### config.mk
export PLATFORM = asap7
export DESIGN_NAME = cond_exec_stage
export DESIGN_NICKNAME = d
export VERILOG_FILES = /design/src/rtl/cond_exec_pkg.sv /design/src/rtl/cond_exec_stage_cond_check.sv /design/src/rtl/cond_exec_stage.sv
export SDC_FILE = /design/constraint.sdc
export NUM_CORES = 1
export LEC_CHECK = 0
export BUFFER_PORTS_ARGS = -buffer_cell BUFx2_ASAP7_75t_R
export CAP_MARGIN = 5
export CORE_AREA = 1 1 8.9 6
export CORNER = BC
export DETAILED_ROUTE_END_ITERATION = 16
export DIE_AREA = 0 0 9.9 7
export GPL_TIMING_DRIVEN = 0
export PLACE_DENSITY = 0.8
export RECOVER_POWER = 25
export SLEW_MARGIN = 20
export SYNTH_ARGS = -nofsm -noshare
export SYNTH_HDL_FRONTEND = slang
export SYNTH_HIERARCHICAL = 1
export SYNTH_MINIMUM_KEEP_SIZE = 0
export SYNTH_SLANG_ARGS = --single-unit
### constraint.sdc
# times in ps, capacitances in fF
create_clock -name clk -period 220 [get_ports clk]
set_input_delay 0 -clock clk [delete_from_list [all_inputs] [get_ports clk]]
set_output_delay 0 -clock clk [all_outputs]
set_load 2 [all_outputs]
### src/rtl/cond_exec_pkg.sv
// Shared types for the D->E conditional-execution stage.
// Condition codes, NZCV flag layout and the E-register control bundle.
// Pure type/constant package; no logic.
package cond_exec_pkg;

  // ARM condition field encodings
  typedef enum logic [3:0] {
    COND_EQ = 4'h0,
    COND_NE = 4'h1,
    COND_CS = 4'h2,
    COND_CC = 4'h3,
    COND_MI = 4'h4,
    COND_PL = 4'h5,
    COND_VS = 4'h6,
    COND_VC = 4'h7,
    COND_HI = 4'h8,
    COND_LS = 4'h9,
    COND_GE = 4'hA,
    COND_LT = 4'hB,
    COND_GT = 4'hC,
    COND_LE = 4'hD,
    COND_AL = 4'hE,
    COND_NV = 4'hF
  } cond_e;

  // Architectural flags, MSB first: {N,Z,C,V}
  typedef struct packed {
    logic n;
    logic z;
    logic c;
    logic v;
  } flags_t;

  // Single-bit controls held in the E register (ALU op kept separately,
  // its width is a top-level parameter)
  typedef struct packed {
    logic       pcs;
    logic       regw;
    logic       memw;
    logic       nowrite;
    logic       memtoreg;
    logic       alusrc;
    logic [1:0] flagw;
    cond_e      cond;
  } ctrl_e_t;

  // Bit positions inside FlagW
  localparam int FLAGW_NZ = 1;
  localparam int FLAGW_CV = 0;

endpackage

### src/rtl/cond_exec_stage_cond_check.sv
// Condition evaluator: cond field vs NZCV -> pass/fail.
// Latency: 0 cycles (purely combinational).
// Backpressure: none; stateless.
module cond_check
  import cond_exec_pkg::*;
(
  input  cond_e  i_cond,
  input  flags_t i_flags,
  output logic   o_cond_ex
);

  // Decode the condition against the current flags
  always_comb begin
    o_cond_ex = 1'b1;
    case (i_cond)
      COND_EQ: o_cond_ex = i_flags.z;
      COND_NE: o_cond_ex = ~i_flags.z;
      COND_CS: o_cond_ex = i_flags.c;
      COND_CC: o_cond_ex = ~i_flags.c;
      COND_MI: o_cond_ex = i_flags.n;
      COND_PL: o_cond_ex = ~i_flags.n;
      COND_VS: o_cond_ex = i_flags.v;
      COND_VC: o_cond_ex = ~i_flags.v;
      COND_HI: o_cond_ex = i_flags.c & ~i_flags.z;
      COND_LS: o_cond_ex = ~i_flags.c | i_flags.z;
      COND_GE: o_cond_ex = (i_flags.n == i_flags.v);
      COND_LT: o_cond_ex = (i_flags.n != i_flags.v);
      COND_GT: o_cond_ex = ~i_flags.z & (i_flags.n == i_flags.v);
      COND_LE: o_cond_ex = i_flags.z | (i_flags.n != i_flags.v);
      default: o_cond_ex = 1'b1;  // AL and 1111 both execute unconditionally
    endcase
  end

endmodule

### src/rtl/cond_exec_stage.sv
// D->E pipeline register with conditional gating of PC/reg/mem/flag writes.
// Latency: 1 cycle D->E capture; gated outputs and CondExE are 0-cycle from E state.
// Backpressure: StallE holds E and blocks flag update; FlushE (wins) inserts a bubble.
module cond_exec_stage
  import cond_exec_pkg::*;
#(
  parameter int         ALU_CTRL_W = 3,
  parameter logic [3:0] FLAGS_RST  = 4'b0000
) (
  input  logic                  clk,
  input  logic                  rst_n,
  input  logic                  StallE,
  input  logic                  FlushE,
  input  logic                  PCSD,
  input  logic                  RegWD,
  input  logic                  MemWD,
  input  logic                  NoWriteD,
  input  logic                  MemtoRegD,
  input  logic                  ALUSrcD,
  input  logic [ALU_CTRL_W-1:0] ALUControlD,
  input  logic [1:0]            FlagWD,
  input  logic [3:0]            CondD,
  input  logic [3:0]            ALUFlags,
  output logic                  PCSrcE,
  output logic                  RegWriteE,
  output logic                  MemWriteE,
  output logic                  MemtoRegE,
  output logic                  ALUSrcE,
  output logic [ALU_CTRL_W-1:0] ALUControlE,
  output logic                  CondExE,
  output logic                  ValidE,
  output logic [3:0]            FlagsQ
);

  ctrl_e_t               r_ctrl;
  logic [ALU_CTRL_W-1:0] r_alu_ctrl;
  logic                  r_valid;
  flags_t                r_flags;

  ctrl_e_t               w_ctrl_d;
  flags_t                w_alu_flags;
  logic                  w_cond_ex;
  logic                  w_exec;
  logic                  w_flag_we;

  // Bundle decoder outputs into the E-register layout
  always_comb begin
    w_ctrl_d          = '0;
    w_ctrl_d.pcs      = PCSD;
    w_ctrl_d.regw     = RegWD;
    w_ctrl_d.memw     = MemWD;
    w_ctrl_d.nowrite  = NoWriteD;
    w_ctrl_d.memtoreg = MemtoRegD;
    w_ctrl_d.alusrc   = ALUSrcD;
    w_ctrl_d.flagw    = FlagWD;
    w_ctrl_d.cond     = cond_e'(CondD);
  end

  assign w_alu_flags = flags_t'(ALUFlags);

  // E register: flush beats stall beats load
  always_ff @(posedge clk or negedge rst_n) begin
    if (!rst_n) begin
      r_ctrl     <= '0;
      r_alu_ctrl <= '0;
      r_valid    <= 1'b0;
    end else if (FlushE) begin
      r_ctrl     <= '0;
      r_alu_ctrl <= '0;
      r_valid    <= 1'b0;
    end else if (!StallE) begin
      r_ctrl     <= w_ctrl_d;
      r_alu_ctrl <= ALUControlD;
      r_valid    <= 1'b1;
    end
  end

  cond_check u_cond_check (
    .i_cond    (r_ctrl.cond),
    .i_flags   (r_flags),
    .o_cond_ex (w_cond_ex)
  );

  // An instruction only has side effects if it is real and its condition holds
  assign w_exec = r_valid & w_cond_ex;

  // Flags commit only on the edge where the instruction leaves E normally,
  // so a stalled instruction writes once and a flushed one never does
  assign w_flag_we = w_exec & ~StallE & ~FlushE;

  // NZCV register with independent N/Z and C/V write lanes
  always_ff @(posedge clk or negedge rst_n) begin
    if (!rst_n) begin
      r_flags <= flags_t'(FLAGS_RST);
    end else if (w_flag_we) begin
      if (r_ctrl.flagw[FLAGW_NZ]) begin
        r_flags.n <= w_alu_flags.n;
        r_flags.z <= w_alu_flags.z;
      end
      if (r_ctrl.flagw[FLAGW_CV]) begin
        r_flags.c <= w_alu_flags.c;
        r_flags.v <= w_alu_flags.v;
      end
    end
  end

  assign PCSrcE      = r_ctrl.pcs & w_exec;
  assign RegWriteE   = r_ctrl.regw & ~r_ctrl.nowrite & w_exec;
  assign MemWriteE   = r_ctrl.memw & w_exec;
  assign MemtoRegE   = r_ctrl.memtoreg;
  assign ALUSrcE     = r_ctrl.alusrc;
  assign ALUControlE = r_alu_ctrl;
  assign CondExE     = w_cond_ex;
  assign ValidE      = r_valid;
  assign FlagsQ      = r_flags;

endmodule
### asap7_excerpts/config.mk
# From asap7/config.mk (excerpt)
# A value set with ?= is a default, which the design's own settings replace.
export DONT_USE_CELLS          = *x1p*_ASAP7* *xp*_ASAP7*
export DONT_USE_CELLS          += SDF* ICG*
export IO_PLACER_H             ?= M4
export IO_PLACER_V             ?= M5
export MIN_ROUTING_LAYER       ?= M2
export MIN_CLK_ROUTING_LAYER   ?= M4
export MAX_ROUTING_LAYER       ?= M7
### asap7_excerpts/tech.lef
# From asap7/lef/asap7_tech_1x_201209.lef (excerpt)
LAYER M1
  TYPE ROUTING ;
  DIRECTION VERTICAL ;
  PITCH 0.036 ;
  WIDTH 0.018 ;
END M1
LAYER M2
  TYPE ROUTING ;
  DIRECTION HORIZONTAL ;
  WIDTH 0.018 ;
  PITCH 0.045 0.036 ;
END M2
LAYER M3
  TYPE ROUTING ;
  DIRECTION VERTICAL ;
  PITCH 0.036 ;
  WIDTH 0.018 ;
END M3
LAYER M4
  TYPE ROUTING ;
  DIRECTION HORIZONTAL ;
  PITCH 0.048 ;
  WIDTH 0.024 ;
END M4
LAYER M5
  TYPE ROUTING ;
  DIRECTION VERTICAL ;
  PITCH 0.048 ;
  WIDTH 0.024 ;
END M5
LAYER M6
  TYPE ROUTING ;
  DIRECTION HORIZONTAL ;
  PITCH 0.064 ;
  WIDTH 0.032 ;
END M6
LAYER M7
  TYPE ROUTING ;
  DIRECTION VERTICAL ;
  PITCH 0.064 ;
  WIDTH 0.032 ;
  TYPE ROUTING ;
  DIRECTION VERTICAL ;
END M7
# From asap7/lef/asap7sc7p5t_28_R_1x_220121a.lef (excerpt)
SITE asap7sc7p5t
  CLASS CORE ;
  SIZE 0.054 BY 0.270 ;
END asap7sc7p5t
### asap7_excerpts/setRC.tcl
# From asap7/setRC.tcl (excerpt)
# kohm/um and fF/um, for estimates until the routed wires are extracted.
set_layer_rc -layer M2 -resistance 4.62311E-02 -capacitance 1.84542E-01
set_layer_rc -layer M3 -resistance 3.63251E-02 -capacitance 1.53955E-01
set_layer_rc -layer M4 -resistance 2.03083E-02 -capacitance 1.89434E-01
set_layer_rc -layer M5 -resistance 1.93005E-02 -capacitance 1.71593E-01
set_layer_rc -layer M6 -resistance 1.18619E-02 -capacitance 1.76146E-01
set_layer_rc -layer M7 -resistance 1.25311E-02 -capacitance 1.47030E-01
set_wire_rc -signal -resistance 3.23151E-02 -capacitance 1.73323E-01
set_wire_rc -clock -resistance 5.13971E-02 -capacitance 1.44549E-01
### asap7_excerpts/cells.lib
/* Parts of the Liberty data used for synthesis and timing (excerpt, values as in the source). It
   holds, for a selection of cell families, the type with the most total area after synthesis (run
   1). Some cells of the worst setup path after synthesis (run 1) are included. Some of that path's
   arcs have their delay table, with only the index points near the path's slews and loads. Where
   several tables fit an arc's edges, the slowest sets its delay; tables that set no delay on this
   path are left out. All files have the units and conditions of the first. Everything else is left
   out. */
/* asap7/lib/NLDM/asap7sc7p5t_AO_RVT_FF_nldm_211120.lib.gz */
library (asap7sc7p5t_AO_RVT_FF_nldm_211120) {
  delay_model : table_lookup;
  capacitive_load_unit (1,ff);
  leakage_power_unit : "1pW";
  time_unit : "1ps";
  voltage_unit : "1V";
  nom_temperature : 0;
  nom_voltage : 0.77;
  operating_conditions (PVT_0P77V_0C) {
    process : 1;
    temperature : 0;
    voltage : 0.77;
  }
  lu_table_template (delay_template_7x7_x1) {
    variable_1 : input_net_transition;
    variable_2 : total_output_net_capacitance;
  }
  cell (AO21x1_ASAP7_75t_R) {
    area : 0.08748;
    pin (Y) {
      direction : output;
      function : "(A1 * A2) + (B)";
      timing () {
        related_pin : "A1";
        timing_sense : positive_unate;
        timing_type : combinational;
        cell_rise (delay_template_7x7_x1) {
          index_1 ("10, 20, 40");
          index_2 ("0.72, 1.44");
          values ( \
            "13.1817, 15.4555", \
            "14.6324, 16.9478", \
            "16.6418, 18.9863" \
          );
        }
      }
    }
    pin (A1) {
      direction : input;
      capacitance : 0.620008;
      rise_capacitance : 0.620008;
      fall_capacitance : 0.611597;
    }
    pin (A2) {
      direction : input;
      capacitance : 0.634173;
      rise_capacitance : 0.634173;
      fall_capacitance : 0.634001;
    }
    pin (B) {
      direction : input;
      capacitance : 0.634463;
      rise_capacitance : 0.626818;
      fall_capacitance : 0.634463;
    }
  }
  cell (AOI21x1_ASAP7_75t_R) {
    area : 0.11664;
    leakage_power () {
      value : 80.7926;
    }
    pin (Y) {
      direction : output;
      function : "(!A1 * !B) + (!A2 * !B)";
    }
    pin (A1) {
      direction : input;
      capacitance : 1.23979;
      rise_capacitance : 1.22328;
      fall_capacitance : 1.23979;
    }
    pin (A2) {
      direction : input;
      capacitance : 1.08977;
      rise_capacitance : 1.08884;
      fall_capacitance : 1.08977;
    }
    pin (B) {
      direction : input;
      capacitance : 1.24162;
      rise_capacitance : 1.24162;
      fall_capacitance : 1.23913;
    }
  }
}
/* asap7/lib/NLDM/asap7sc7p5t_INVBUF_RVT_FF_nldm_220122.lib.gz */
library (asap7sc7p5t_INVBUF_RVT_FF_nldm_211120) {
  lu_table_template (delay_template_7x7_x1) {
    variable_1 : input_net_transition;
    variable_2 : total_output_net_capacitance;
  }
  cell (INVx1_ASAP7_75t_R) {
    area : 0.04374;
    pin (Y) {
      direction : output;
      function : "!A";
      timing () {
        related_pin : "A";
        timing_sense : negative_unate;
        timing_type : combinational;
        cell_rise (delay_template_7x7_x1) {
          index_1 ("10, 20, 40");
          index_2 ("1.44, 2.88, 5.76, 11.52");
          values ( \
            "8.77241, 12.5882, 20.1878, 35.2695", \
            "11.5546, 16.0743, 23.6779, 38.7117", \
            "15.3862, 21.4407, 30.6086, 45.8807" \
          );
        }
      }
    }
    pin (A) {
      direction : input;
      capacitance : 0.683716;
      rise_capacitance : 0.683678;
      fall_capacitance : 0.683716;
    }
  }
}
/* asap7/lib/NLDM/asap7sc7p5t_OA_RVT_FF_nldm_211120.lib.gz */
library (asap7sc7p5t_OA_RVT_FF_nldm_211120) {
  lu_table_template (delay_template_7x7_x1) {
    variable_1 : input_net_transition;
    variable_2 : total_output_net_capacitance;
  }
  cell (OA21x2_ASAP7_75t_R) {
    area : 0.10206;
    pin (Y) {
      direction : output;
      function : "(A1 * B) + (A2 * B)";
      timing () {
        related_pin : "B";
        timing_sense : positive_unate;
        timing_type : combinational;
        when : "(A1 * !A2)";
        cell_rise (delay_template_7x7_x1) {
          index_1 ("5, 10, 20");
          index_2 ("1.44, 2.88");
          values ( \
            "16.2206, 18.7715", \
            "17.1387, 19.688", \
            "18.9316, 21.4773" \
          );
        }
      }
    }
    pin (A1) {
      direction : input;
      capacitance : 0.618357;
      rise_capacitance : 0.61012;
      fall_capacitance : 0.618357;
    }
    pin (A2) {
      direction : input;
      capacitance : 0.64849;
      rise_capacitance : 0.64849;
      fall_capacitance : 0.648421;
    }
    pin (B) {
      direction : input;
      capacitance : 0.636321;
      rise_capacitance : 0.636321;
      fall_capacitance : 0.629252;
    }
  }
}
/* asap7/lib/NLDM/asap7sc7p5t_SIMPLE_RVT_FF_nldm_211120.lib.gz */
library (asap7sc7p5t_SIMPLE_RVT_FF_nldm_250407) {
  lu_table_template (delay_template_7x7) {
    variable_1 : input_net_transition;
    variable_2 : total_output_net_capacitance;
  }
  cell (NAND2x1_ASAP7_75t_R) {
    area : 0.08748;
    cell_leakage_power : 73.0228;
    leakage_power () {
      value : 73.0228;
    }
    pin (Y) {
      direction : output;
      function : "(!A) + (!B)";
    }
    pin (A) {
      direction : input;
      capacitance : 1.07898;
      rise_capacitance : 1.07898;
      fall_capacitance : 1.04531;
    }
    pin (B) {
      direction : input;
      capacitance : 1.08055;
      rise_capacitance : 1.07894;
      fall_capacitance : 1.08055;
    }
  }
  cell (XNOR2x2_ASAP7_75t_R) {
    area : 0.16038;
    pin (Y) {
      direction : output;
      function : "(A * B) + (!A * !B)";
      timing () {
        related_pin : "B";
        timing_sense : negative_unate;
        timing_type : combinational;
        when : "!A";
        cell_fall (delay_template_7x7) {
          index_1 ("5, 10");
          index_2 ("1.44, 2.88");
          values ( \
            "24.56, 27.1547", \
            "25.7601, 28.3497" \
          );
        }
      }
    }
    pin (A) {
      direction : input;
      capacitance : 1.08224;
      rise_capacitance : 1.07583;
      fall_capacitance : 1.08224;
    }
    pin (B) {
      direction : input;
      capacitance : 1.01434;
      rise_capacitance : 1.01434;
      fall_capacitance : 0.918217;
    }
  }
}
/* asap7/lib/NLDM/asap7sc7p5t_SEQ_RVT_FF_nldm_220123.lib */
library (asap7sc7p5t_SEQ_RVT_FF_nldm_220123) {
  cell (DFFASRHQNx1_ASAP7_75t_R) {
    area : 0.37908;
    leakage_power () {
      value : 190.671;
    }
    pin (QN) {
      direction : output;
      function : "IQN";
    }
    pin (CLK) {
      direction : input;
      capacitance : 0.503152;
      rise_capacitance : 0.503152;
      fall_capacitance : 0.502958;
    }
    pin (D) {
      direction : input;
      capacitance : 0.623429;
      rise_capacitance : 0.623429;
      fall_capacitance : 0.620511;
    }
    pin (RESETN) {
      direction : input;
      capacitance : 0.802909;
      rise_capacitance : 0.802909;
      fall_capacitance : 0.800303;
    }
    pin (SETN) {
      direction : input;
      capacitance : 1.16446;
      rise_capacitance : 1.16211;
      fall_capacitance : 1.16446;
    }
    ff (IQN,IQNN) {
      clear : "!SETN";
      clocked_on : "CLK";
      next_state : "!D";
      preset : "!RESETN";
    }
  }
}
# Use of the excerpt's cells after synthesis (run 1)
# lib_cell count area_um2
set synth_cell_usage {}
lappend synth_cell_usage {DFFASRHQNx1 20 7.582}
lappend synth_cell_usage {NAND2x1 29 2.537}
lappend synth_cell_usage {AOI21x1 17 1.983}
lappend synth_cell_usage {INVx1 21 0.919}
lappend synth_cell_usage {XNOR2x2 3 0.481}
lappend synth_cell_usage {OA21x2 4 0.408}
lappend synth_cell_usage {AO21x1 4 0.350}
lappend synth_cell_usage {{types not in the excerpt (15)} 31 3.149}
lappend synth_cell_usage {total 129 17.409}

# Worst setup path after synthesis (run 1), arc by arc
# Ideal clock, no wire load.
dict set report synth_launch {
  path_type {flip-flop to flip-flop}
  launch_clk_at_ps 0.0
}
# lib_cell pins edge_in_out input_transition_ps fanout output_load_fF arc_delay_ps out_arrival_ps
set synth_path_arcs {}
lappend synth_path_arcs {DFFASRHQNx1 {CLK to QN} {rise to fall} 0.0 1 0.68 34.8 34.8}
lappend synth_path_arcs {INVx1 {A to Y} {fall to rise} 14.1 4 4.26 17.7 52.5}
lappend synth_path_arcs {XNOR2x2 {A to Y} {rise to fall} 27.9 2 2.98 32.2 84.7}
lappend synth_path_arcs {NAND3x1 {C to Y} {fall to rise} 12.6 1 0.62 13.1 97.8}
lappend synth_path_arcs {AO21x1 {A1 to Y} {rise to rise} 14.6 1 1.01 14.8 112.6}
lappend synth_path_arcs {XNOR2x2 {B to Y} {rise to fall} 9.5 1 0.57 24.1 136.7}
lappend synth_path_arcs {OA211x2 {A2 to Y} {fall to fall} 6.9 6 5.58 29.8 166.5}
lappend synth_path_arcs {INVx1 {A to Y} {fall to rise} 21.4 4 2.03 13.7 180.2}
lappend synth_path_arcs {OR5x1 {C to Y} {rise to rise} 17.3 1 0.64 17.3 197.5}
lappend synth_path_arcs {OA21x2 {B to Y} {rise to rise} 7.8 1 0.62 15.3 212.8}
dict set report synth_capture {
  arrival_ps 212.8
  required_time_ps 205.3
  slack_ps -7.5
}

==> results, run 1 <==
- Of the total power, the share spent switching nets is 37.8%.
- The via count of the first global-routing pass is 1,539.
- In this run, the combinational gates consume 46.3% of the power.
- After synthesis the netlist holds a flip-flop and latch count of 20.
- The aggregate routed wire length is 369 um.
- The top fanout value on the critical path is 4.
- The routed via count is 1,474.
- Counting along the longest clock path gives a buffer depth of 2.
- The final RePlAce weighted congestion is 0.519.
- For hold timing, the worst endpoint is ALUControlE[0].
- Dividing total power by cell area gives a power density of 12,700 nW/um^2.
- The remaining global-route overflow is 0.
- The analysis attributes to cell leakage a power of 12.8 nW.
- Among all cell types in the netlist, the one instantiated most often is NAND2x1.
- The run finished, with violations left.
- In the post-synthesis netlist, the biggest area contributors are DFFASRHQNx1 (44%), NAND2x1 (15%), AOI21x1 (11%).
- The final cell count without fillers is 267.
- The highest achievable clock rate is 4.21 GHz.
- The average via count per standard cell is 5.52.
- The cell count after placement is 218.
- The worst setup path is launched from a flip-flop.
- The die is 9.90 um wide.
- For the worst setup path, the data arrival time is 238 ps.
- The final period utilization is 108%.
- The first-pass iteration count of the detailed router is 3.
- The count of final hold-check violations came to 0.
- For this run, design rule violations remaining after detail routing come to 0.
- The multi-input combinational cells in the finished layout cover a total of 8.27 um^2.
- The first routing iteration left 6 violations.
- In the synthesized netlist, the cells that appear most often are NAND2x1 (29), INVx1 (21), DFFASRHQNx1 (20).
- After floorplanning, the core was sized to cover 38.1 um^2.
- The count of buffers added on input and output ports is 34.
- The top cell type by area accounts for 43.6% of the synthesized area.
- The relative area change from synthesis to final layout is 46.7%.
- The worst hold path passes through 4 cells.
- The reported max-cap violation count is 0.
- The first global-routing pass estimated 654 um of wire.
- The data required time at the worst endpoint is 220 ps.
- The internal power of the cells totals 0.201 mW.
- The post-CTS clock slew at the launch and capture registers of the worst setup and hold paths is 25 ps.
- The net switching power figure is 0.122 mW.
- The die covers 69.3 um^2.
- The floorplan step set the die height to 7 um.
- In this run the core area contains 18 standard-cell rows.
- Summing all non-filler instances in the final layout gives an area of 25.5 um^2.
- The later pin in the worst-skew pair is clocked with a latency of 34 ps.
- The gate count after technology mapping is 129.
- The total power draw is 0.323 mW.
- 0 antenna diodes ended up in the layout.
- The setup slack after layout is -17.5 ps.
- The layout filler cell count is 208.
- Buffers inserted during clock tree synthesis total 3.
- The worst hold path begins at FlushE.
- For this run, asynchronously set or reset flops after synthesis account for 100%.
- Entering global routing, the biggest net connects 21 pins.
- The checks that failed: setup timing.
- In this run the tightest slew margin relative to its limit is 78.6%.
- The worst clock skew is 2.26 ps.
- Registers are responsible for 35.1% of the overall power.
- In this run, the clock network consumes 18.5% of the power.
- TritonCTS built the clock tree.
- The post-synthesis cell type count is 22.
- STA classifies the critical path endpoint as an output pin.
- The sequential cell area in the final layout is 7.58 um^2.
- The worst register-to-register path ends at FlagsQ[1].
- During I/O placement, the number of pins put on the boundary was 37.
- The average detailed-routed wire length per instance is 1.38 um.
- For flop-to-flop paths, the worst setup slack is -17 ps.
- The area of the mapped netlist is 17.4 um^2.
- The number of synthesis warnings is 33.
- The max-slew violation count is 0.
- The cell sitting at the root of the clock tree is a BUFx2.
- The dominant register cell in the synthesized netlist is DFFASRHQNx1.
- In this run the number of H-tree levels came out at 1.
- The per-instance average area after synthesis is 0.135 um^2.
- For the finished layout, the period the worst path requires is 238 ps.
- The worst-case IR drop observed on VDD is 0.00424 V.
- For this configuration, the core starts out at a cell density of 45.7%.
- For this run, the post-layout net count is 256.
- Setup repair after global routing could not meet its margin everywhere.
- For the pin with the worst max-slew slack, the measured transition is 68.6 ps.
- The antenna violation net count after detailed routing is 0.
- The worst register-to-register path has a depth of 10.
- The largest area contributor in the netlist is DFFASRHQNx1.
- Summing the sequential cell areas from Yosys gives 43.6% of the chip area.
- Setup violations remaining at the end of the flow were counted as 8.
- The total global routing track utilization is 7.22%.
- The setup path with the least slack is of type flip-flop to output pin.
- The worst hold path belongs to the class input port to flip-flop.
- The startpoint of the worst register-to-register path is r_ctrl[2].
- The tree built by TritonCTS fans out to 20 sinks.
- The half-perimeter wire length after placement is 267 um.
- The placed instances occupy a cell area of 21.8 um^2.
- The fraction of final layout cells sized beyond drive strength 1 is 47.6%.
[worst max path at each step]
stage / startpoint / to / slack (ps) / depth (start not counted)
after floorplan: FlagsQ[0] / FlagsQ[1] / 0.4 / 9
after global placement: r_ctrl[2] / FlagsQ[2] / -0.5 / 9
after detailed placement: r_ctrl[2] / FlagsQ[1] / -5 / 9
after CTS: FlagsQ[0] / MemWriteE / -16 / 9
after global routing: FlagsQ[0] / PCSrcE / -24 / 9
final: FlagsQ[0] / MemWriteE / -18 / 9
[cell type report]
cell class	count	area share, %
Multi-Input combinational cell	80	32.4
Sequential cell	20	29.7
Timing Repair Buffer	80	23.2
Tap cell	36	4.11
Inverter	22	4.05
Tie cell	20	3.42
Buffer	6	2.34
Clock buffer	3	0.856
[stage by stage]
| stage | setup TNS (ps) | worst slack, ps | hold slack [ps] | util [%] |
|---|---|---|---|---|
| final | -128 | -17.5 | 1.08 | 67.1 |
| after global routing | -168 | -23.5 | 2.25 | 67.1 |
| after CTS | -107 | -16.5 | 0.441 | 67.1 |
| after detailed placement | -17.7 | -5.03 | 9.38 | 57.3 |
| after global placement | -1.39 | -0.522 | 9.19 | 57.3 |
| after floorplan | 0 | 0.431 | -16.9 | - |
[registers in the layout, indices dropped and copies added (netlist names)]
register and flops:
ALUControlE 3, ValidE 1, FlagsQ 4, ALUSrcE 1, r_ctrl 10, MemtoRegE 1
[worst max-delay path, stage by stage, from the launching register on]
cell and delay (ps):
DFFASRHQNx1 45, INVx2 12, XNOR2x2 30, NAND3x1 10, AO21x1 15, XNOR2x2 24
OA211x2 28, NAND2x2 12, NOR2x1 9, BUFx3 15
[logic make-up (layout without fill, tap and decap cells)]
logic type             count (synthesis)  in the layout  share of synthesized area (%)
AND/OR/NAND/NOR                       49             49                           26.0
buffers and inverters                 28            111                           9.05
AO/OA/AOI/OAI                         26             26                           16.4
flip-flops                            20             20                           43.6
XOR/XNOR                               5              5                           4.69
other                                  1             20                          0.251
[power groups by stage]
stage / Sequential, mW / Combinational, mW / Clock (mW)
after CTS: 0.114 / 0.149 / 0.0606
after global routing: 0.114 / 0.156 / 0.0624
after detailed placement: 0.117 / 0.125 / 0
after global placement: 0.116 / 0.122 / 0
after floorplan: 0.116 / 0.0937 / 0
final: 0.114 / 0.150 / 0.0599
[what timing repair did]
item                       CTS  global route
gates resized for setup      5             0
hold buffers                43             0
hold endpoints to repair    36             0
setup buffers                3             0
pin swaps                    5             3
setup endpoints to repair    8             8
[cells in the final DEF, fill, tap and decap left out, drive strengths merged]
| cell type | Yosys | routed |
|---|---|---|
| NAND3 | 1 | 1 |
| OA211 | 1 | 1 |
| DFFASRHQN | 20 | 20 |
| AND2 | 2 | 2 |
| NOR2 | 4 | 4 |
| AO21 | 4 | 4 |
| INV | 22 | 22 |
| OR2 | 4 | 4 |
| TIEHI | 1 | 20 |
| OA21 | 4 | 4 |
| XNOR2 | 4 | 4 |
| OR5 | 4 | 4 |
| NAND2 | 29 | 29 |
| OR3 | 1 | 1 |
| BUF | 6 | 89 |
| AND4 | 4 | 4 |
| AOI21 | 17 | 17 |
| XOR2 | 1 | 1 |
[per-layer routing]
layer / wire (um) / up-vias / global-route usage (%)
M1: - / 589 / -
M4: 38 / 28 / 3.62
M5: 18 / 0 / 2.00
M7: 0 / - / 0
M6: 0 / 0 / 0
M3: 182 / 94 / 15.2
M2: 129 / 763 / 14.5
(Power assumes the default switching activity.)
==> run 2: changes to the inputs <==
--- a/config.mk
+++ b/config.mk
@@ -5,14 +5,14 @@
 export SDC_FILE = /design/constraint.sdc
 export NUM_CORES = 1
 export LEC_CHECK = 0
-export BUFFER_PORTS_ARGS = -buffer_cell BUFx2_ASAP7_75t_R
 export CAP_MARGIN = 5
-export CORE_AREA = 1 1 8.9 6
+export CORE_AREA = 1 1 8.3 5.7
 export CORNER = BC
 export DETAILED_ROUTE_END_ITERATION = 16
-export DIE_AREA = 0 0 9.9 7
-export GPL_TIMING_DRIVEN = 0
-export PLACE_DENSITY = 0.8
+export DIE_AREA = 0 0 9.3 6.7
+export DONT_BUFFER_PORTS = 1
+export GPL_TIMING_DRIVEN = 1
+export PLACE_DENSITY = 0.79
 export RECOVER_POWER = 25
 export SLEW_MARGIN = 20
 export SYNTH_ARGS = -nofsm -noshare
==> run 2 against run 1 <==
  * The flow finishes with violations (hold timing, setup timing)
  * Routed wire length increased by 1.4%
  * Fmax grew 0.80%
  * Cell area down 4.6%
  * Flip-flop and latch count stayed put
  * Sequential share of layout area is 1.4 points higher
  * Clock-buffer cell count unchanged
  * Final cell count down 6.0%
  * Die area is 10% lower
  * Power rose by 1.2%
  * Sequential power hardly changed
  * Worst setup slack better by 1.9 ps
  * Global-route usage rose by 0.89 points
==> results, run 2 (same netlist as run 1, synthesis figures left out) <==
- The floorplan core area is 33.2 um^2 (was 38.1 um^2).
- The startpoint type of the worst setup path is a flip-flop (unchanged).
- The count of cells along the worst hold path is 5 (was 4).
- The total placed instance area is 19.1 um^2 (was 21.8 um^2).
- The average via count per standard cell came to 5.78 (was 5.52).
- The data arrival time at the worst-slack endpoint came to 236 ps (was 238 ps).
- The antenna violation net count after detailed routing is 0 (unchanged).
- The final cell count without fillers is 251 (was 267).
- The launch instance of the worst min-delay path is FlagWD[0] (was FlushE).
- The height of the chip came to 6.70 um (was 7 um).
- The average detailed-routed wire length per instance is 1.49 um (was 1.38 um).
- The number of levels the H-tree was split into is 1 (unchanged).
- The routed via count was 1,450 (was 1,474).
- The time the final worst path needs with I/O delays and setup is 236 ps (was 238 ps).
- The relative area change from synthesis to final layout is 40.0% (was 46.7%).
- The TritonCTS clock tree is done (unchanged).
- The fraction of final layout cells sized beyond drive strength 1 was 44.2% (was 47.6%).
- The detailed-routed wire length on M4 is 48 um (was 38 um).
- The data required time at the worst endpoint is 220 ps (about the same).
- The endpoint type of the worst setup path was an output pin (unchanged).
- The remaining global-route overflow is 0 (unchanged).
- The total global routing track utilization came to 8.12% (was 7.22%).
- The post-route cell area came to 24.4 um^2 (was 25.5 um^2).
- The number of ports placed on the die boundary came to 37 (unchanged).
- The number of antenna cells inserted is 0 (unchanged).
- The number of DRC violations after detailed routing is 0 (unchanged).
- The startpoint of the worst register-to-register path was FlagsQ[0] (was r_ctrl[2]).
- The wire length of the first global-routing pass is 634 um (was 654 um).
- The critical register-to-register path endpoint is FlagsQ[2] (was FlagsQ[1]).
- The most common cell after layout, fill and taps aside is BUFx2 (unchanged).
- The total power density per cell area was 13,400 nW/um^2 (was 12,700 nW/um^2).
- The accumulated negative setup slack was -93.1 ps (was -128 ps).
- The reported max-cap violation count is 0 (unchanged).
- Violated checks: hold timing, setup timing (was setup timing).
- The layout filler cell count is 167 (was 208).
- The setup slack after layout came to -15.7 ps (was -17.5 ps).
- The capture endpoint of the worst hold path is r_ctrl[4] (was ALUControlE[0]).
- The count of final hold-check violations is 2 (was 0).
- The final period utilization is 107% (was 108%).
- The number of nets in the layout came to 241 (was 256).
- The launching instance or port of the critical path is FlagsQ[0] (unchanged).
- The routed length on M3 is 171 um (was 182 um).
- The half-perimeter wire length after placement is 239 um (was 267 um).
- The top fanout value on the critical path came to 3 (was 4).
- The worst hold slack is -0.367 ps (was 1.08 ps).
- The later-pin clock latency in the skew report came to 35 ps (was 34 ps).
- The post-CTS clock slew at the launch and capture registers of the worst setup and hold paths is 27 ps (was 25 ps).
- The critical setup path kind is flip-flop to output pin (unchanged).
- The count of cells along the worst register-to-register path is 10 (unchanged).
- The number of flip-flops under the largest register name is 10 (unchanged).
- The type of the tightest min-delay check was input port to flip-flop (unchanged).
- The max-slew violation count is 0 (unchanged).
- The starting utilization of the core area is 52.4% (was 45.7%).
- The worst slew slack as a fraction of its limit is 74.9% (was 78.6%).
- The number of buffers inserted during clock tree synthesis is 3 (unchanged).
- The port buffer count came to 0 (was 34).
- The final RePlAce weighted congestion was 0.525 (was 0.519).
- The first-pass iteration count of the detailed router was 3 (unchanged).
- The number of DRC markers in iteration 0 came to 18 (was 6).
- The die footprint came to 62.3 um^2 (was 69.3 um^2).
- The total power draw is 0.327 mW (was 0.323 mW).
- The leakage power summed over all cells is 12.3 nW (was 12.8 nW).
- The measured slew at the worst slew-check pin was 80.3 ps (was 68.6 ps).
- The aggregate routed wire length is 374 um (was 369 um).
- The M2 wire length is 140 um (was 129 um).
- The pin count of the biggest net entering global routing is 21 (unchanged).
- Setup repair after global routing missed its margin: true (unchanged).
- The library cell used as clock root buffer is BUFx2 (unchanged).
- The worst clock skew is 1.97 ps (was 2.26 ps).
- The clock sink count is 20 (unchanged).
- The count of endpoints failing setup in the final report is 8 (unchanged).
- The width of the die is 9.30 um (was 9.90 um).
- Run status: finished, violations left (unchanged).
- The number of core rows is 17 (was 18).
- The worst reg-to-reg setup slack is -10 ps (was -17 ps).
- The register ranked first by flip-flop count is r_ctrl (unchanged).
- The via count of the first global-routing pass is 1,424 (was 1,539).
- The cell count after placement was 181 (was 218).
- The highest achievable clock rate is 4.24 GHz (was 4.21 GHz).
- The worst ir drop on vdd came to 0.00317 V (was 0.00424 V).
- The deepest clock path buffer count is 2 (unchanged).
- Most frequent cells in the layout: BUFx2 (67), NAND2x1 (28), DFFASRHQNx1 (20), TIEHIx1 (20) (was BUFx2 (80), NAND2x1 (28), DFFASRHQNx1 (20), TIEHIx1 (20)).
## run 2: through the flow
step / utilization, % / setup slack [ps]
after CTS: 73.4 / -15.0
after floorplan: - / 0.431
after global placement: 57.6 / 3.29
after detailed placement: 57.6 / 0.181
after global routing: 73.4 / -22.3
final: 73.4 / -15.7
## run 2: critical path: stages, from the launching register on
cell	delay [ps]
DFFASRHQNx1	46
INVx2	11
XNOR2x2	30
NAND3x1	10
AO21x1	15
XNOR2x2	24
OA211x2	24
BUFx6f	15
NAND2x2	8
NOR2x1	13
## run 2: power by group
part / switching [mW] / total (mW) / internal [mW]
Sequential: 0.00593 / 0.114 / 0.108
Combinational: 0.0737 / 0.146 / 0.0722
Clock: 0.0463 / 0.0676 / 0.0212
## run 2: cell type report
class | instances | area, um^2 | area share [%]
clock buffers | 3 | 0.219 | 0.897
multi-input cells | 80 | 8.27 | 33.9
repair buffers | 71 | 5.34 | 21.9
well taps | 34 | 0.991 | 4.07
clock inverters | 1 | 0.0729 | 0.299
inverters | 22 | 1.04 | 4.25
tie cells | 20 | 0.875 | 3.59
flip-flops and latches | 20 | 7.58 | 31.1
## run 2: worst max-delay path by stage
stage	endpoint	slack, ps	cells past startpoint
4_1_cts	PCSrcE	-15	9
2_1_floorplan	FlagsQ[1]	0.4	9
3_5_place_dp	FlagsQ[2]	0.2	9
3_3_place_gp	FlagsQ[3]	3	9
5_1_grt	PCSrcE	-22	9
6_report	PCSrcE	-16	9
## run 2: metal layers
layer | track usage [%] | share of wire (%) | up-vias
M5 | 2.13 | 3.7 | 0
M1 | - | - | 560
M4 | 3.92 | 13 | 20
M7 | 0 | 0 | -
M2 | 17.9 | 37 | 766
M3 | 15.8 | 46 | 104
M6 | 0 | 0 | 0
## run 2: timing repair
item	4_1_cts	5_1_grt
resized for setup	3	0
setup buffers	2	0
pin swaps	3	3
endpoints found under the hold margin	40	0
hold buffers	64	0
setup endpoints to repair	8	8
==> run 3: changes to the inputs <==
--- a/config.mk
+++ b/config.mk
@@ -6,17 +6,15 @@
 export NUM_CORES = 1
 export LEC_CHECK = 0
 export CAP_MARGIN = 5
-export CORE_AREA = 1 1 8.3 5.7
+export CORE_AREA = 1 1 8.3 5.6
 export CORNER = BC
 export DETAILED_ROUTE_END_ITERATION = 16
-export DIE_AREA = 0 0 9.3 6.7
+export DIE_AREA = 0 0 9.3 6.6
 export DONT_BUFFER_PORTS = 1
 export GPL_TIMING_DRIVEN = 1
-export PLACE_DENSITY = 0.79
+export PLACE_DENSITY = 0.76
 export RECOVER_POWER = 25
 export SLEW_MARGIN = 20
 export SYNTH_ARGS = -nofsm -noshare
 export SYNTH_HDL_FRONTEND = slang
-export SYNTH_HIERARCHICAL = 1
-export SYNTH_MINIMUM_KEEP_SIZE = 0
 export SYNTH_SLANG_ARGS = --single-unit
==> run 3 against run 2 <==
  * The flow finishes with violations (setup timing)
  * First-iteration DRC count increased by 11%
  * Clock-buffer cell count did not move
  * Clock power is essentially flat
  * Synthesized cell count shrank 3.9%
  * Cell area shrank 1.7%
  * Worst setup slack gained 11 ps
  * Clock skew up 1.5 ps
  * Via count increased by 3.0%
  * Register-to-register slack improved by 9 ps
  * Critical path depth is 3 lower
  * Sequential power up 9.6%
  * Non-clock buffer count down 1
  * Critical path type unchanged
  * Critical endpoint is now MemWriteE
  * Largest cell class unchanged
==> results, run 3 <==
- The endpoint type of the worst setup path is an output pin (unchanged).
- The final RePlAce weighted congestion is 0.507 (was 0.525).
- The total power density per cell area is 13,800 nW/um^2 (was 13,400 nW/um^2).
- The worst clock skew is 3.46 ps (was 1.97 ps).
- The number of buffers and inverters on the critical path came to 1 (was 2).
- The wire length of the first global-routing pass is 681 um (was 634 um).
- The total placed instance area came to 18.4 um^2 (was 19.1 um^2).
- The port buffer count is 0 (unchanged).
- The post-CTS clock slew at the launch and capture registers of the worst setup and hold paths is 28 ps (was 27 ps).
- The M2 wire length came to 142 um (was 140 um).
- The peak per-stage delay on the critical path is 58 ps (was 46 ps).
- The TritonCTS clock tree is done (unchanged).
- The number of register bits inferred by synthesis is 20 (unchanged).
- The total global routing track utilization is 8.77% (was 8.12%).
- The clock network fraction of design power is 20.4% (was 20.7%).
- The average detailed-routed wire length per instance is 1.74 um (was 1.49 um).
- The routed via count is 1,493 (was 1,450).
- The count of cells along the worst register-to-register path was 7 (was 10).
- The fraction of power spent switching nets is 38.4% (was 38.5%).
- The gate count after technology mapping is 124 (was 129).
- The power share of the combinational group came to 41.9% (was 44.6%).
- Violated checks: setup timing (was hold timing, setup timing).
- The time the final worst path needs with I/O delays and setup is 225 ps (was 236 ps).
- Most common library cells after synthesis: AND2x2 (22), DFFASRHQNx1 (20), INVx1 (15) (was NAND2x1 (29), INVx1 (21), DFFASRHQNx1 (20)).
- The worst slew slack as a fraction of its limit came to 59.1% (was 74.9%).
- The deepest clock path buffer count came to 2 (unchanged).
- The starting utilization of the core area came to 54.9% (was 52.4%).
- The number of nets in the layout is 234 (was 241).
- The top fanout value on the critical path is 4 (was 3).
- The area of the mapped netlist came to 17.2 um^2 (was 17.4 um^2).
- Main area contributors after synthesis: DFFASRHQNx1 (44%), AND2x2 (11%), AO21x1 (6.1%) (was DFFASRHQNx1 (44%), NAND2x1 (15%), AOI21x1 (11%)).
- The count of endpoints failing setup in the final report is 4 (was 8).
- The startpoint type of the worst setup path is a flip-flop (unchanged).
- The max-slew violation count came to 0 (unchanged).
- The cell with the most instances after synthesis is AND2x2 (was NAND2x1).
- The reported max-cap violation count is 0 (unchanged).
- The capture point of the critical path was MemWriteE (was PCSrcE).
- The measured slew at the worst slew-check pin is 131 ps (was 80.3 ps).
- The aggregate routed wire length is 422 um (was 374 um).
- The dominant register cell in the synthesized netlist is DFFASRHQNx1 (unchanged).
- The clock sink count is 20 (unchanged).
- The post-synthesis cell type count was 24 (was 22).
- Most frequent cells in the layout: BUFx2 (63), AND2x2 (22), DFFASRHQNx1 (20), TIEHIx1 (20), INVx1 (14) (was BUFx2 (67), NAND2x1 (28), DFFASRHQNx1 (20), TIEHIx1 (20)).
- The count of cell instances traversed by the critical path is 6 (was 9).
- The floorplan core area is 31.3 um^2 (was 33.2 um^2).
- The detailed-routed wire length on M4 came to 41 um (was 48 um).
- The library cell used as clock root buffer is BUFx2 (unchanged).
- The per-instance average area after synthesis was 0.138 um^2 (was 0.135 um^2).
- The number of ports placed on the die boundary is 37 (unchanged).
- The die footprint is 61.4 um^2 (was 62.3 um^2).
- The number of flip-flops under the largest register name is 10 (unchanged).
- The average via count per standard cell was 6.17 (was 5.78).
- The data arrival time at the worst-slack endpoint is 225 ps (was 236 ps).
- The library cell contributing the largest single delay on the critical path is DFFASRHQNx1 (unchanged).
- The sequential share of the synthesized area was 44.2% (was 43.6%).
- The critical register-to-register path endpoint is FlagsQ[0] (was FlagsQ[2]).
- The number of antenna cells inserted is 0 (unchanged).
- The height of the chip came to 6.60 um (was 6.70 um).
- The number of DRC violations after detailed routing is 0 (unchanged).
- The area of the multi-input gates came to 8.16 um^2 (was 8.27 um^2).
- The share of Yosys cell area claimed by the top area cell type is 44.2% (was 43.6%).
- The largest area contributor in the netlist is DFFASRHQNx1 (unchanged).
- The half-perimeter wire length after placement is 244 um (was 239 um).
- The register ranked first by flip-flop count is r_ctrl (unchanged).
- The setup slack after layout is -4.94 ps (was -15.7 ps).
- The number of DRC markers in iteration 0 was 20 (was 18).
- Cells along the critical path: BUFx3 -> AND4x1 -> OA31x2 -> AO32x2 -> OR2x2 -> NOR2x1 (was INVx2 -> XNOR2x2 -> NAND3x1 -> AO21x1 -> XNOR2x2 -> OA211x2 -> BUFx6f -> NAND2x2 -> NOR2x1).
- The number of levels the H-tree was split into is 1 (unchanged).
- The sequential cell area in the final layout came to 7.58 um^2 (unchanged).
- The accumulated negative setup slack is -15.5 ps (was -93.1 ps).
- The first-pass iteration count of the detailed router is 4 (was 3).
- The width of the die is 9.30 um (unchanged).
- The critical setup path kind is flip-flop to output pin (unchanged).
- The number of buffers inserted during clock tree synthesis was 3 (unchanged).
- The fraction of final layout cells sized beyond drive strength 1 is 55.7% (was 44.2%).
- The startpoint of the worst register-to-register path is FlagsQ[2] (was FlagsQ[0]).
- The final period utilization is 102% (was 107%).
- The number of core rows is 16 (was 17).
- The family of cells with the greatest summed delay on the critical path is simple AND/OR/NAND/NOR gates (was XOR/XNOR gates).
- The sequential cell fraction of total power came to 37.8% (was 34.8%).
- The count of final hold-check violations came to 0 (was 2).
- The type of the tightest min-delay check was input port to asynchronous set/reset pin (was input port to flip-flop).
- The pin count of the biggest net entering global routing is 23 (was 21).
- The async set or reset register ratio after synthesis is 100% (unchanged).
- The routed length on M3 is 221 um (was 171 um).
- The number of synthesis warnings is 1 (was 33).
- The layout filler cell count is 127 (was 167).
- The most common cell after layout, fill and taps aside is BUFx2 (unchanged).
- The launching instance or port of the critical path was FlagsQ[2] (was FlagsQ[0]).
- The data required time at the worst endpoint is 220 ps (about the same).
- Setup repair after global routing missed its margin: true (unchanged).
- The highest achievable clock rate is 4.45 GHz (was 4.24 GHz).
- The worst ir drop on vdd is 0.00320 V (was 0.00317 V).
- The antenna violation net count after detailed routing is 0 (unchanged).
- The worst reg-to-reg setup slack came to -1 ps (was -10 ps).
- The remaining global-route overflow is 0 (unchanged).
- The later-pin clock latency in the skew report is 36 ps (was 35 ps).
- The internal power came to 0.204 mW (was 0.201 mW).
- The post-route cell area is 24.0 um^2 (was 24.4 um^2).
- The relative area change from synthesis to final layout came to 39.6% (was 40.0%).
- The via count of the first global-routing pass is 1,468 (was 1,424).
- The leakage power summed over all cells is 12.1 nW (was 12.3 nW).
- Run status: finished, violations left (unchanged).
- The net switching power figure is 0.127 mW (was 0.126 mW).
## run 3: cell count changes in the layout (fill, tap and decap cells not counted), moves of 3 or more
cell and delta:
INVx1 -3, BUFx3 +3, OAI21x1 +4, BUFx2 -4, OR4x1 +4, AO21x1 +8
OR5x1 -4, AOI21x1 -17, NAND2x1 -25, NOR2x1 +3, AND2x2 +20, INVx2 -3
## run 3: logic make-up after synthesis
| kind of cell | share of synthesized area (%) |
|---|---|
| buf+inv | 8.41 |
| other cells | 0.255 |
| compound gates | 19.8 |
| simple gates | 26.4 |
| xor+xnor | 0.935 |
| flops | 44.2 |
## run 3: metrics by stage
stage / power (mW) / hold WS (ps) / setup slack (ps) / util, % / std cells
2_1_floorplan: 0.214 / -16.9 / 24.8 / - / 143
3_3_place_gp: 0.218 / -16.5 / 3.84 / 58.7 / 169
3_5_place_dp: 0.220 / -16.5 / -2.58 / 58.7 / 169
4_1_cts: 0.324 / 3.98 / -2.66 / 76.1 / 241
5_1_grt: 0.340 / 5.01 / -8.08 / 76.6 / 242
6_report: 0.331 / 4.16 / -4.94 / 76.6 / 242
## run 3: area by class of cell
cell class / instances / share of cell area [%]
inverters: 17 / 3.35
flip-flops and latches: 20 / 31.6
repair buffers: 70 / 22.2
clock inverters: 1 / 0.304
clock buffers: 3 / 0.913
well taps: 32 / 3.90
multi-input cells: 79 / 34.1
tie cells: 20 / 3.65
## run 3: timing repair
action,in CTS,in global routing
hold buffers,60,0
gates resized for setup,1,2
pin swaps,7,3
endpoints found under the hold margin,40,0
endpoints found under the setup margin,8,4
setup buffers,8,1
## run 3: routing by layer
layer / part of all wire, % / global-route usage [%] / up-vias
M7: 0 / 0 / -
M6: 0 / 0 / 0
M5: 3.8 / 1.83 / 0
M4: 9.7 / 3.23 / 23
M3: 52 / 20.2 / 108
M2: 34 / 17.1 / 806
M1: - / - / 556
## run 3: worst min path at each step
stage | start | to | slack [ps] | cells after the start
floorplan | rst_n | ALUControlE[0] | -17 | 0
CTS | rst_n | FlagsQ[1] | 4 | 4
finish | rst_n | FlagsQ[2] | 4 | 4
detailed placement | rst_n | FlagsQ[3] | -16 | 0
global route | rst_n | FlagsQ[3] | 5 | 4
global placement | rst_n | FlagsQ[2] | -16 | 0
## run 3: power by group through the flow
stage               Combinational, mW  Clock (mW)  Sequential, mW
detailed placement             0.0910           0           0.129
floorplan                      0.0892           0           0.125
global route                    0.143      0.0718           0.125
CTS                             0.133      0.0677           0.123
global placement               0.0894           0           0.129
finish                          0.139      0.0675           0.125
## run 3: worst register-to-register path, stage delays in order (launching register included)
cell and delay (ps):
DFFASRHQNx1 58, BUFx3 23, AND4x1 27, OA31x2 23, AO32x2 26, BUFx3 21, OR4x1 15, OA21x2 16
